File: config.mk
export PLATFORM = asap7
export DESIGN_NAME = multicycle_chunk_adder_flat
export DESIGN_NICKNAME = d
export VERILOG_FILES = /design/src/rtl/multicycle_chunk_adder_if.sv /design/src/rtl/multicycle_chunk_adder.sv /design/src/flat_wrapper.sv
export SDC_FILE = /design/constraint.sdc
export NUM_CORES = 1
export LEC_CHECK = 0
export BUFFER_PORTS_ARGS = -buffer_cell BUFx4_ASAP7_75t_R
export CORE_MARGIN = 2
export CORE_UTILIZATION = 58
export CORNER = WC
export CTS_CLUSTER_SIZE = 10
export DETAILED_ROUTE_END_ITERATION = 7
export PLACE_DENSITY = 0.88
export SLEW_MARGIN = 20
export SYNTH_ARGS = -nofsm -noshare
export SYNTH_HDL_FRONTEND = slang
export SYNTH_SLANG_ARGS = --single-unit
File: constraint.sdc
# times in ps, capacitances in fF
create_clock -name clk -period 1121 [get_ports clk]
set_input_delay 0 -clock clk [delete_from_list [all_inputs] [get_ports clk]]
set_output_delay 0 -clock clk [all_outputs]
set_load 3 [all_outputs]
File: src/rtl/multicycle_chunk_adder_if.sv
// rtl/multicycle_chunk_adder_if.sv - operand/result bundle for multicycle_chunk_adder
//
// Groups the request handshake, operands and result of the chunked adder.
//   master: drives start, sub, A, B, Carry_in; observes ready, done, Sum, C_out, overflow
//   slave : the adder side (inverse directions)
// NUM_BITS must match the NUM_BITS of the adder instance it connects to.

interface multicycle_chunk_adder_if #(
    parameter int NUM_BITS = 32
);
    logic                start;
    logic                sub;
    logic [NUM_BITS-1:0] A;
    logic [NUM_BITS-1:0] B;
    logic                Carry_in;
    logic                ready;
    logic                done;
    logic [NUM_BITS-1:0] Sum;
    logic                C_out;
    logic                overflow;

    modport master (
        output start, sub, A, B, Carry_in,
        input  ready, done, Sum, C_out, overflow
    );

    modport slave (
        input  start, sub, A, B, Carry_in,
        output ready, done, Sum, C_out, overflow
    );
endinterface

File: src/rtl/multicycle_chunk_adder.sv
// rtl/multicycle_chunk_adder.sv - sequential add/subtract, one CHUNK_BITS slice per clock
//
// Adds (or subtracts) two NUM_BITS operands LSB chunk first, keeping the carry
// between chunks in a register so the critical path is a single chunk-wide
// carry chain. Latency from accepted start to done pulse is NUM_CHUNKS+1 cycles.
//
// Ports:
//   clk   - rising-edge clock
//   rst_n - synchronous active-low reset; aborts any operation in flight
//   bus   - multicycle_chunk_adder_if.slave:
//             start/ready handshake, sub, A, B, Carry_in (sampled on accept),
//             done (one-cycle pulse), Sum (held until the next done),
//             C_out (carry out, for sub 1 = no borrow), overflow (signed)
//
// Configuration:
//   MULTICYCLE_ADDER_SAT_EN - when defined, a signed overflow saturates Sum to
//   the most positive / most negative value (sign taken from A). Undefined:
//   Sum wraps and overflow is a flag only.

module multicycle_chunk_adder #(
    parameter int NUM_BITS   = 32,
    parameter int CHUNK_BITS = 8
) (
    input  logic                   clk,
    input  logic                   rst_n,
    multicycle_chunk_adder_if.slave bus
);

    localparam int NUM_CHUNKS = NUM_BITS / CHUNK_BITS;
    localparam int CNT_W      = (NUM_CHUNKS > 1) ? $clog2(NUM_CHUNKS) : 1;

    if ((NUM_BITS % CHUNK_BITS) != 0) begin : g_bad_chunk
        $error("multicycle_chunk_adder: NUM_BITS must be a multiple of CHUNK_BITS");
    end

    typedef enum logic [1:0] {
        IDLE = 2'd0,
        RUN  = 2'd1,
        DONE = 2'd2
    } state_t;

    state_t              state;
    logic [CNT_W-1:0]    cnt;
    logic [NUM_BITS-1:0] a_reg;
    logic [NUM_BITS-1:0] b_reg;     // already inverted for subtraction
    logic [NUM_BITS-1:0] acc;       // partial result, never exposed on Sum
    logic                carry;

    logic                ready_r;
    logic                done_r;
    logic [NUM_BITS-1:0] sum_r;
    logic                c_out_r;
    logic                ovf_r;

    logic [31:0]           base;
    logic [CHUNK_BITS-1:0] a_chunk;
    logic [CHUNK_BITS-1:0] b_chunk;
    logic [CHUNK_BITS:0]   chunk_sum;
    logic [NUM_BITS-1:0]   sum_full;
    logic [NUM_BITS-1:0]   sum_final;
    logic                  carry_msb;
    logic                  ovf_next;
    logic                  last_chunk;

    always_comb begin
        base       = 32'(cnt) * 32'(CHUNK_BITS);
        a_chunk    = a_reg[base +: CHUNK_BITS];
        b_chunk    = b_reg[base +: CHUNK_BITS];
        chunk_sum  = {1'b0, a_chunk} + {1'b0, b_chunk} + {{CHUNK_BITS{1'b0}}, carry};
        sum_full   = acc;
        sum_full[base +: CHUNK_BITS] = chunk_sum[CHUNK_BITS-1:0];
        // Carry into the top bit recovered from the sum bit: s = a ^ b ^ c_in.
        // Only meaningful on the last chunk, where it drives the overflow check.
        carry_msb  = chunk_sum[CHUNK_BITS-1] ^ a_chunk[CHUNK_BITS-1] ^ b_chunk[CHUNK_BITS-1];
        ovf_next   = carry_msb ^ chunk_sum[CHUNK_BITS];
        last_chunk = (cnt == CNT_W'(NUM_CHUNKS - 1));
        sum_final  = sum_full;
`ifdef MULTICYCLE_ADDER_SAT_EN
        // On overflow the true result has the sign of A (operands agree in sign).
        if (ovf_next) begin
            sum_final = a_reg[NUM_BITS-1] ? {1'b1, {(NUM_BITS-1){1'b0}}}
                                          : {1'b0, {(NUM_BITS-1){1'b1}}};
        end
`endif
    end

    always_ff @(posedge clk) begin
        if (!rst_n) begin
            state   <= IDLE;
            cnt     <= '0;
            a_reg   <= '0;
            b_reg   <= '0;
            acc     <= '0;
            carry   <= 1'b0;
            ready_r <= 1'b1;
            done_r  <= 1'b0;
            sum_r   <= '0;
            c_out_r <= 1'b0;
            ovf_r   <= 1'b0;
        end else begin
            case (state)
                IDLE, DONE: begin
                    done_r <= 1'b0;
                    if (bus.start) begin
                        a_reg   <= bus.A;
                        b_reg   <= bus.sub ? ~bus.B : bus.B;
                        // Subtraction: A + ~B + ~borrow_in.
                        carry   <= bus.sub ^ bus.Carry_in;
                        acc     <= '0;
                        cnt     <= '0;
                        ready_r <= 1'b0;
                        state   <= RUN;
                    end else begin
                        state <= IDLE;
                    end
                end
                RUN: begin
                    carry <= chunk_sum[CHUNK_BITS];
                    acc   <= sum_full;
                    if (last_chunk) begin
                        sum_r   <= sum_final;
                        c_out_r <= chunk_sum[CHUNK_BITS];
                        ovf_r   <= ovf_next;
                        done_r  <= 1'b1;
                        ready_r <= 1'b1;
                        state   <= DONE;
                    end else begin
                        cnt <= cnt + 1'b1;
                    end
                end
                default: begin
                    state   <= IDLE;
                    ready_r <= 1'b1;
                    done_r  <= 1'b0;
                end
            endcase
        end
    end

    assign bus.ready    = ready_r;
    assign bus.done     = done_r;
    assign bus.Sum      = sum_r;
    assign bus.C_out    = c_out_r;
    assign bus.overflow = ovf_r;

endmodule

File: src/flat_wrapper.sv
// flat-port wrapper written by rule: the top's interface ports become plain ports
module multicycle_chunk_adder_flat 
#(
    parameter int NUM_BITS   = 32,
    parameter int CHUNK_BITS = 8
)
  (clk, rst_n, bus_start, bus_sub, bus_A, bus_B, bus_Carry_in, bus_ready, bus_done, bus_Sum, bus_C_out, bus_overflow);
  multicycle_chunk_adder_if #(.NUM_BITS(NUM_BITS)) bus_i ();
  input  logic clk;
  input  logic rst_n;
  input wire logic [$bits(bus_i.start)-1:0] bus_start;
  input wire logic [$bits(bus_i.sub)-1:0] bus_sub;
  input wire logic [$bits(bus_i.A)-1:0] bus_A;
  input wire logic [$bits(bus_i.B)-1:0] bus_B;
  input wire logic [$bits(bus_i.Carry_in)-1:0] bus_Carry_in;
  output wire logic [$bits(bus_i.ready)-1:0] bus_ready;
  output wire logic [$bits(bus_i.done)-1:0] bus_done;
  output wire logic [$bits(bus_i.Sum)-1:0] bus_Sum;
  output wire logic [$bits(bus_i.C_out)-1:0] bus_C_out;
  output wire logic [$bits(bus_i.overflow)-1:0] bus_overflow;
  assign bus_i.start = bus_start;
  assign bus_i.sub = bus_sub;
  assign bus_i.A = bus_A;
  assign bus_i.B = bus_B;
  assign bus_i.Carry_in = bus_Carry_in;
  assign bus_ready = bus_i.ready;
  assign bus_done = bus_i.done;
  assign bus_Sum = bus_i.Sum;
  assign bus_C_out = bus_i.C_out;
  assign bus_overflow = bus_i.overflow;
  multicycle_chunk_adder #(.NUM_BITS(NUM_BITS), .CHUNK_BITS(CHUNK_BITS)) u_core (.clk(clk), .rst_n(rst_n), .bus(bus_i));
endmodule
### Word-level counts from Yosys, hierarchy flattened

Index checks and enable logic that the tools add are counted.

| cells by class | value |
|---|---|
| $add $sub $neg | 4 |
| equality and inequality tests | 6 |
| shift operators | 4 |
| multiplexer cells | 15 |
| bitwise logic cells | 5 |
| reductions and logical operators | 9 |

Operators by type and width:

| kind | count |
|---|---|
| $mux 32 | 2 |
| $pmux 32 s2 | 1 |
| $shiftx 32x6->8 | 2 |
| $neg 5->34 | 1 |
| $shift 8x34->32 const A | 1 |
| $shiftx 8x34->32 | 1 |
| $bwmux 32 | 1 |
| $not 32->32 | 1 |
| $reduce_and 2->1 | 5 |
| $add 8x8->9 | 1 |
| $add 9x1->9 | 1 |
| $pmux 2 s2 | 2 |
| $mux 2 | 3 |
| $eq 2x2->1 const B | 2 |
| $mux 1 | 4 |
| $ne 2x2->1 const B | 2 |
| $pmux 1 s2 | 2 |
| $xor 1x1->1 | 4 |
| $reduce_and 3->1 | 1 |
| $add 2x1->2 const B | 1 |
| $eq 2x1->1 const B | 1 |
| $logic_not 2->1 | 1 |
| $ne 2x1->1 const B | 1 |
| $reduce_bool 2->1 | 1 |
| $reduce_or 2->1 | 1 |

| storage, ports and cells | value |
|---|---|
| flip-flop bits (word level) | 137 |
| input bits | 69 |

### Longest topological paths before layout

Gate-level depths: netlist (run 1).

| logic depth | value |
|---|---|
| word-level depth | 6 |
| gate-level depth with buffers | 19 |

### Least setup slack after synthesis (run 1)

Ideal clock, no wire load.

| timing | value |
|---|---|
| path type | flip-flop to flip-flop |
| start | register u_core.cnt[0] |
| end | register u_core.sum_r[30] (netlist: u_core.bus.Sum[30]) |
| setup time | 8.5 ps |
| data arrival time | 800.7 ps |
| required time | 1112.5 ps |
| slack | 311.8 ps |
| stages on the path, launching flop included | 20 |
| buffers on the path | 6 |
| path through | DFFHQNx1 > BUFx6f > BUFx6f > BUFx3 > BUFx3 > BUFx2 > NAND2x1 > OA211x2 > AO21x1 > FAx1 > INVx1 > FAx1 > INVx1 > OR3x1 > AND4x1 > OA211x2 > NOR2x1 > XNOR2x2 > OA211x2 > BUFx2 |

| on the way | value |
|---|---|
| cells in the longest elaborated chain, start to end | 5 |
| elaborated cells between the ends (all ways) | 10 |

Ends and longest elaborated chain:

| item | RTL line | text |
|---|---|---|
| from (decl) | multicycle_chunk_adder.sv:43 | `logic [CNT_W-1:0] cnt;` |
| from (signal assigned) | multicycle_chunk_adder.sv:128 | `cnt <= cnt + 1'b1;` |
| $shiftx 32x6->8 (on tied branches) | multicycle_chunk_adder.sv:67, multicycle_chunk_adder.sv:68 |  |
| $add 8x8->9 | multicycle_chunk_adder.sv:69 | `chunk_sum = {1'b0, a_chunk} + {1'b0, b_chunk} + {{CHUNK_BITS{1'b0}}, carry};` |
| $add 9x1->9 | multicycle_chunk_adder.sv:69 |  |
| $shiftx 8x34->32 | multicycle_chunk_adder.sv:71 | `sum_full[base +: CHUNK_BITS] = chunk_sum[CHUNK_BITS-1:0];` |
| $bwmux 32 | multicycle_chunk_adder.sv:71 |  |
| to (signal assigned) | multicycle_chunk_adder.sv:121 | `sum_r <= sum_final;` |
| to (decl) | multicycle_chunk_adder.sv:51 | `logic [NUM_BITS-1:0] sum_r;` |

Several ways; a longest one is shown, not always the timed one.
A chain may end at the register's enable or synchronous reset.

### Final worst setup path (run 1)

| timing | value |
|---|---|
| start | register u_core.cnt[1] |
| end | register u_core.ovf_r (netlist: u_core.bus.overflow) |

| on the way | value |
|---|---|
| cells in the longest elaborated chain, start to end | 6 |
| elaborated cells between the ends (all ways) | 9 |

Ends and longest elaborated chain:

| item | RTL line | text |
|---|---|---|
| $shiftx 32x6->8 (on tied branches) | multicycle_chunk_adder.sv:67, multicycle_chunk_adder.sv:68 |  |
| $add 8x8->9 | multicycle_chunk_adder.sv:69 |  |
| $add 9x1->9 | multicycle_chunk_adder.sv:69 |  |
| $xor 1x1->1 (2 in a row) | multicycle_chunk_adder.sv:74 | `carry_msb = chunk_sum[CHUNK_BITS-1] ^ a_chunk[CHUNK_BITS-1] ^ b_chunk[CHUNK_BITS-1];` |
| $xor 1x1->1 | multicycle_chunk_adder.sv:75 | `ovf_next = carry_msb ^ chunk_sum[CHUNK_BITS];` |
| to (signal assigned) | multicycle_chunk_adder.sv:123 | `ovf_r <= ovf_next;` |
| to (decl) | multicycle_chunk_adder.sv:53 | `logic ovf_r;` |

Several ways; a longest one is shown, not always the timed one.

==> impl_metrics.toml, run 1 <==
[status]
status = "finished, final reports clean"

[min_path]
hold_path.class = "input port to register"
holdPathStages = 3
hold-path-endpoint = "u_core.state[0]"
hold_path_startpoint = "rst_n"

[grt]
gr-usage-all-layers_pct = 8.59
grt_pass1_vias = 6675
global_route_wire_length_before_repair_mm = 3.34
globalRouteOverflowTotal = 0
pin_count_of_the_biggest_net_entering_global_routing = 97

[layout]
area_growth_pct = 21.1
design_area_um2 = 122
fraction_of_layout_instances_using_a_drive_strength_above_1_pct = 56.5
sequential_cell_area_um2 = 37.6
insertedDiodeCount = 0
num-fill-cells = 719
layout.nets = 988
multiInputGateArea_um2 = 47.6
count_of_non_filler_cells_in_the_finished_layout = 1024

[route]
route.antenna.remaining_nets = 0
detailedRoute.firstPassIterationCount = 4
m4RoutedLength_um = 206
routed_wire_per_std_cell_um = 2.05
topRoutingLayerUsed = "M7"
drt-m2-wl_um = 722
route.m3.wl_mm = 1.10
vias_per_cell = 6.95
drc_errors = 0
detailroute.via_count = 7115
drt_iter0_drc = 216
wirelength_mm = 2.10

[power]
reported_leakage_power_uw = 1.61
power_per_cell_area_mw_per_mm2 = 2690
maximum_resistive_drop_on_vdd_mv = 1.14

[synth]
yosys_warnings = 1
async_flop_share_pct = 0
synth.most_common_cell = "BUFx2"
postSynthNetCount = 854
yosys_register_bits = 129
post_synth_instance_area_um2 = 101
synth.top_cell.area_share_pct = 37.4
synth_commonest_cells = "144 x BUFx2, 129 x DFFHQNx1, 114 x OA211x2"
synth_seq_area_share_pct = 37.4
synth-main-ff-cell = "DFFHQNx1"
avgSynthCellArea_um2 = 0.128
yosys.cell_types.count = 33
synth_cells = 783
area_leader_netlist = "DFFHQNx1"
post_synth_main_area_contributors = "DFFHQNx1 37%, OA211x2 13%, BUFx2 10%"

[flow_run]
max-cap-violations = 0

[placed_design]
finalWeightedCongestion = 0.596
port_buffers = 104
place_area_um2 = 103
detailedPlacementHpwl_mm = 1.38
place.detailed.instances = 834

[sta]
final_critical_path_time_including_i_o_delays_and_setup_ps = 806
timing.final.max_slew_violations = 0
final.setup.tns_ps = 0
max_freq_mhz = 1240
unrepaired_setup_endpoints_after_global_routing = "false"
final_min_period_over_clock_period_pct = 71.9
clock-skew-final_ps = 8.70
timing_hold_violations_final = 0
setup_viol = 0
slew_headroom_pct = 26.0
worst_margin_slew_ps = 237

[critical_path]
critPathArrivalTime_ps = 905
critical_path_required_ps = 1221
worst_r2r_end = "u_core.bus.overflow"
worst_setup_path_end_kind = "register"
reg2reg_depth = 14
worst_reg2reg_setup_slack_ps = 315
cp_max_fo = 25
worst_r2r_startpoint = "u_core.cnt[1]"
worst_setup_path_start_kind = "register"
worstSetupPathType = "register to register"

[clock_network]
cts.reportedPaths.clkPinSlew_ps = 21
cts_inserted_buffers = 17
clock_sinks = 129
h-tree-depth = 4
tritoncts = "built"
clk-insertion-delay-late_ps = 124
max-clock-path-buffers = 2
cts-root-buf = "BUFx4"
cts_setup_buffers = 0

[floorplan]
floorplan.die.height_um = 17.2
pin_count = 105
fp.coreArea_um2 = 169
chipWidth_um = 17.2
number_of_standard_cell_rows_in_the_floorplan = 48
floorplan.initialDensity_pct = 59.3
die-area_um2 = 295
-- kinds of logic (layout without fill, tap and decap cells) --
family                   Yosys count  count (layout)  synth area share [%]
AO/OA/AOI/OAI                    201             201                  24.4
XOR/XNOR                          44              44                  7.04
adder cells (fa/ha/maj)            6               6                 0.928
buffers and inverters            231             376                  15.2
flip-flops                       129             129                  37.4
AND/OR/NAND/NOR                  172             172                  15.0
-- area by class of cell --
class	instances	share of cell area [%]
Clock buffer	29	5.60
Clock inverter	1	0.0599
Inverter	75	2.71
Multi-Input combinational cell	423	39.1
Sequential cell	129	30.9
Tap cell	96	2.30
Timing Repair Buffer	271	19.3
-- cells in the final DEF (no fill, tap or decap), drive strengths merged, types with 6 or more instances in the layout --
master	Yosys	final
OAI22	18	18
NOR2	8	8
NAND2	111	111
AO21	20	20
OR2	22	22
AND2	15	15
BUF	156	300
XOR2	22	22
AO211	6	6
OA211	114	114
OR3	7	7
XNOR2	22	22
OA21	13	13
AO32	8	8
INV	75	76
AOI211	7	7
DFFHQN	129	129
-- worst max-delay path by stage --
stage,startpoint,to,slack (ps)
CTS,u_core.cnt[1],u_core.bus.overflow,328
global placement,u_core.cnt[1],u_core.bus.overflow,351
global route,u_core.cnt[1],u_core.bus.overflow,291
detailed placement,u_core.cnt[1],u_core.bus.overflow,330
floorplan,u_core.cnt[0],u_core.bus.Sum[30],312
finish,u_core.cnt[1],u_core.bus.overflow,315
-- power by group --
group	leakage [uW]	switching (uW)	internal, uW
Combinational	1.11	27.0	35.0
Sequential	0.346	4.81	115
Clock	0.145	42.6	102
-- layer usage --
layer  track usage (%)  vias up
M4                3.30       91
M1                   -     2790
M2                16.7     3784
M5                2.70        4
M3                18.7      444
M7              0.0958        -
M6                   0        2
-- worst max-delay path, stage by stage (launching register included) --
cell and delay (ps):
DFFHQNx1 77, BUFx2 87, INVx1 87, OA211x2 87, AO21x1 43, FAx1 37, INVx1 31, FAx1 35
INVx1 33, OR3x1 48, AND4x1 32, OA211x2 54, OA21x2 44, XOR2x2 50, OA21x2 30
-- what timing repair did --
action	CTS	global route
endpoints found under the hold margin	67	0
resized for setup	0	0
hold buffers	158	0
setup endpoints to repair	0	0
-- stage by stage --
step / utilization, % / total power, uW / hold WS, ps / setup WS (ps)
floorplan: - / 173 / 56.7 / 312
global placement: 60.6 / 176 / 67.7 / 351
detailed placement: 60.6 / 177 / 68.0 / 330
CTS: 71.4 / 326 / 3.52 / 328
global route: 71.9 / 335 / 3.46 / 291
finish: 71.9 / 328 / 6.62 / 315
Power figures use the tool's default switching activity.
==> run 2, diff against run 1 <==
--- a/config.mk
+++ b/config.mk
@@ -7,11 +7,11 @@
 export LEC_CHECK = 0
 export BUFFER_PORTS_ARGS = -buffer_cell BUFx4_ASAP7_75t_R
 export CORE_MARGIN = 2
-export CORE_UTILIZATION = 58
+export CORE_UTILIZATION = 53
 export CORNER = WC
 export CTS_CLUSTER_SIZE = 10
 export DETAILED_ROUTE_END_ITERATION = 7
-export PLACE_DENSITY = 0.88
+export PLACE_DENSITY = 0.85
 export SLEW_MARGIN = 20
 export SYNTH_ARGS = -nofsm -noshare
 export SYNTH_HDL_FRONTEND = slang
==> constraint.sdc (replaced) <==
# times in ps, capacitances in fF
create_clock -name clk -period 720 [get_ports clk]
set_input_delay 0 -clock clk [delete_from_list [all_inputs] [get_ports clk]]
set_output_delay 0 -clock clk [all_outputs]
set_load 3 [all_outputs]
==> run 2 against run 1 <==
Against the previous run: wire length decreased by 1.5%; highest routed layer is now M5; cell area shrank 0.74%; clock skew is 0.37 ps lower; global-route usage down 0.71 points; final cell count rose by 0.59%; worst setup slack lost 280 ps.
==> impl_metrics.toml, run 2 (same netlist as run 1, synthesis figures left out) <==
[route]
drc_errors = 0
routed_wire_per_std_cell_um = 2.01
detailedRoute.firstPassIterationCount = 6
route.antenna.remaining_nets = 0
drt_iter0_drc = 238
detailroute.via_count = 6953
vias_per_cell = 6.75
wirelength_mm = 2.07

[placed_design]
port_buffers = 104
finalWeightedCongestion = 0.574
post-place-ws_ps = 32.7
place_area_um2 = 103
place.detailed.instances = 844
detailedPlacementHpwl_mm = 1.38

[critical_path]
critPathArrivalTime_ps = 799
critical_path_required_ps = 835
cp_max_fo = 12
worstSetupPathType = "register to register"
worst_setup_path_end_kind = "register"
worst_setup_path_start_kind = "register"

[grt]
globalRoutem3Util_pct = 16.9
grt_use_m4_pct = 3.24
globalRouteOverflowTotal = 0
global_route_wire_length_before_repair_mm = 3.27
gr-usage-all-layers_pct = 7.88
gr-max-usage-layer = "M3"
pin_count_of_the_biggest_net_entering_global_routing = 74
gr-usage-m2_pct = 15.8
grt_pass1_vias = 6587

[layout]
most_frequent_standard_cell_in_the_layout_excluding_fill_and_tap_cells = "BUFx2"
fraction_of_layout_instances_using_a_drive_strength_above_1_pct = 56.7
layout_common_cells = "165 x BUFx2, 128 x DFFHQNx1, 114 x OA211x2"
layout.nets = 989
count_of_non_filler_cells_in_the_finished_layout = 1030
area_growth_pct = 20.2
design_area_um2 = 121
fin_util_pct = 65.3
insertedDiodeCount = 0

[sta]
setup_viol = 0
final_critical_path_time_including_i_o_delays_and_setup_ps = 684
post-route-worst-setup-slack_ps = 36.4
clock-skew-final_ps = 8.34
worst_margin_slew_ps = 247
final.setup.tns_ps = 0
unrepaired_setup_endpoints_after_global_routing = "false"
timing_hold_violations_final = 0
timing.final.max_slew_violations = 0
slew_headroom_pct = 22.7
final_min_period_over_clock_period_pct = 95.0
max_freq_mhz = 1460

[clock_network]
clk-insertion-delay-late_ps = 124
cts-root-buf = "BUFx4"
cts_setup_buffers = 0
clock_sinks = 129
tritoncts = "built"
cts_inserted_buffers = 17
cts.reportedPaths.clkPinSlew_ps = 23
h-tree-depth = 4
max-clock-path-buffers = 2

[floorplan]
chipWidth_um = 17.8
fp.coreArea_um2 = 185
number_of_standard_cell_rows_in_the_floorplan = 50
pin_count = 105
die-area_um2 = 316
floorplan.die.height_um = 17.8
floorplan.initialDensity_pct = 54.3

[power]
power_per_cell_area_mw_per_mm2 = 4080
reported_leakage_power_uw = 1.58
maximum_resistive_drop_on_vdd_mv = 1.75

[status]
status = "finished, final reports clean"

[min_path]
hold_path.class = "input port to register"

[flow_run]
max-cap-violations = 0
==> run 2: changes by cell type in the layout (fill, tap and decap cells not counted) <==
cell     before  now
BUFx24        7    4
INVx3         1    3
BUFx3         0    2
INVx6         0    2
BUFx5         0    1
INVx2         1    2
BUFx10       18   19
BUFx6f        1    0
INVx1        74   73
BUFx4f        3    1
BUFx16f       1    0
INVx5         0    1
==> run 2: metrics by stage <==
step,total power (uW),hold slack [ps]
6_report,493,11.3
5_1_grt,504,6.84
4_1_cts,492,5.65
3_5_place_dp,275,67.9
3_3_place_gp,275,67.6
2_1_floorplan,271,56.7
==> run 2: where the power goes <==
part           leakage (uW)  internal, uW  switching (uW)  total, uW
registers             0.346           180            6.84        187
clock network         0.133           139            69.6        209
logic                  1.10          54.0            42.1       97.3
total                  1.58           373             119        493
==> run 2: area by class of cell <==
class                           instances  area (um^2)
Clock inverter                          6        0.554
Fill cell                             847         64.3
Sequential cell                       129         37.6
Multi-Input combinational cell        423         47.6
Tap cell                              100         2.92
Clock buffer                           25         5.85
Inverter                               75         3.31
Timing Repair Buffer                  272         22.9
==> run 2: per-layer routing <==
metal	wire [um]	up-vias
M7	0	-
M6	0	0
M5	70	0
M4	185	71
M3	1060	381
M2	754	3708
M1	-	2793
==> run 2: timing repair <==
item	CTS	global route
resized for setup	0	2
endpoints found under the hold margin	68	0
endpoints found under the setup margin	0	1
hold buffers	155	0
==> run 2: worst paths after layout <==
check                                      from          endpoint  slack [ps]  depth (start not counted)
worst min-delay path                  bus_A[31]  u_core.a_reg[31]          11                          5
worst max-delay path              u_core.cnt[0]      u_core.carry          36                         12
worst max register to register    u_core.cnt[0]      u_core.carry          36                         12
worst min register to register  u_core.bus.done   u_core.bus.done          80                          1
==> run 2: worst max-delay path, cell delays in order, from the launching register on <==
cell and delay [ps]:
DFFHQNx3 138, BUFx2 71, OA211x2 60, AO21x1 49, FAx1 40, INVx1 33
OR3x1 47, AND4x1 33, OA211x2 54, OA21x2 44, AO221x1 44, AND2x2 31
BUFx2 29
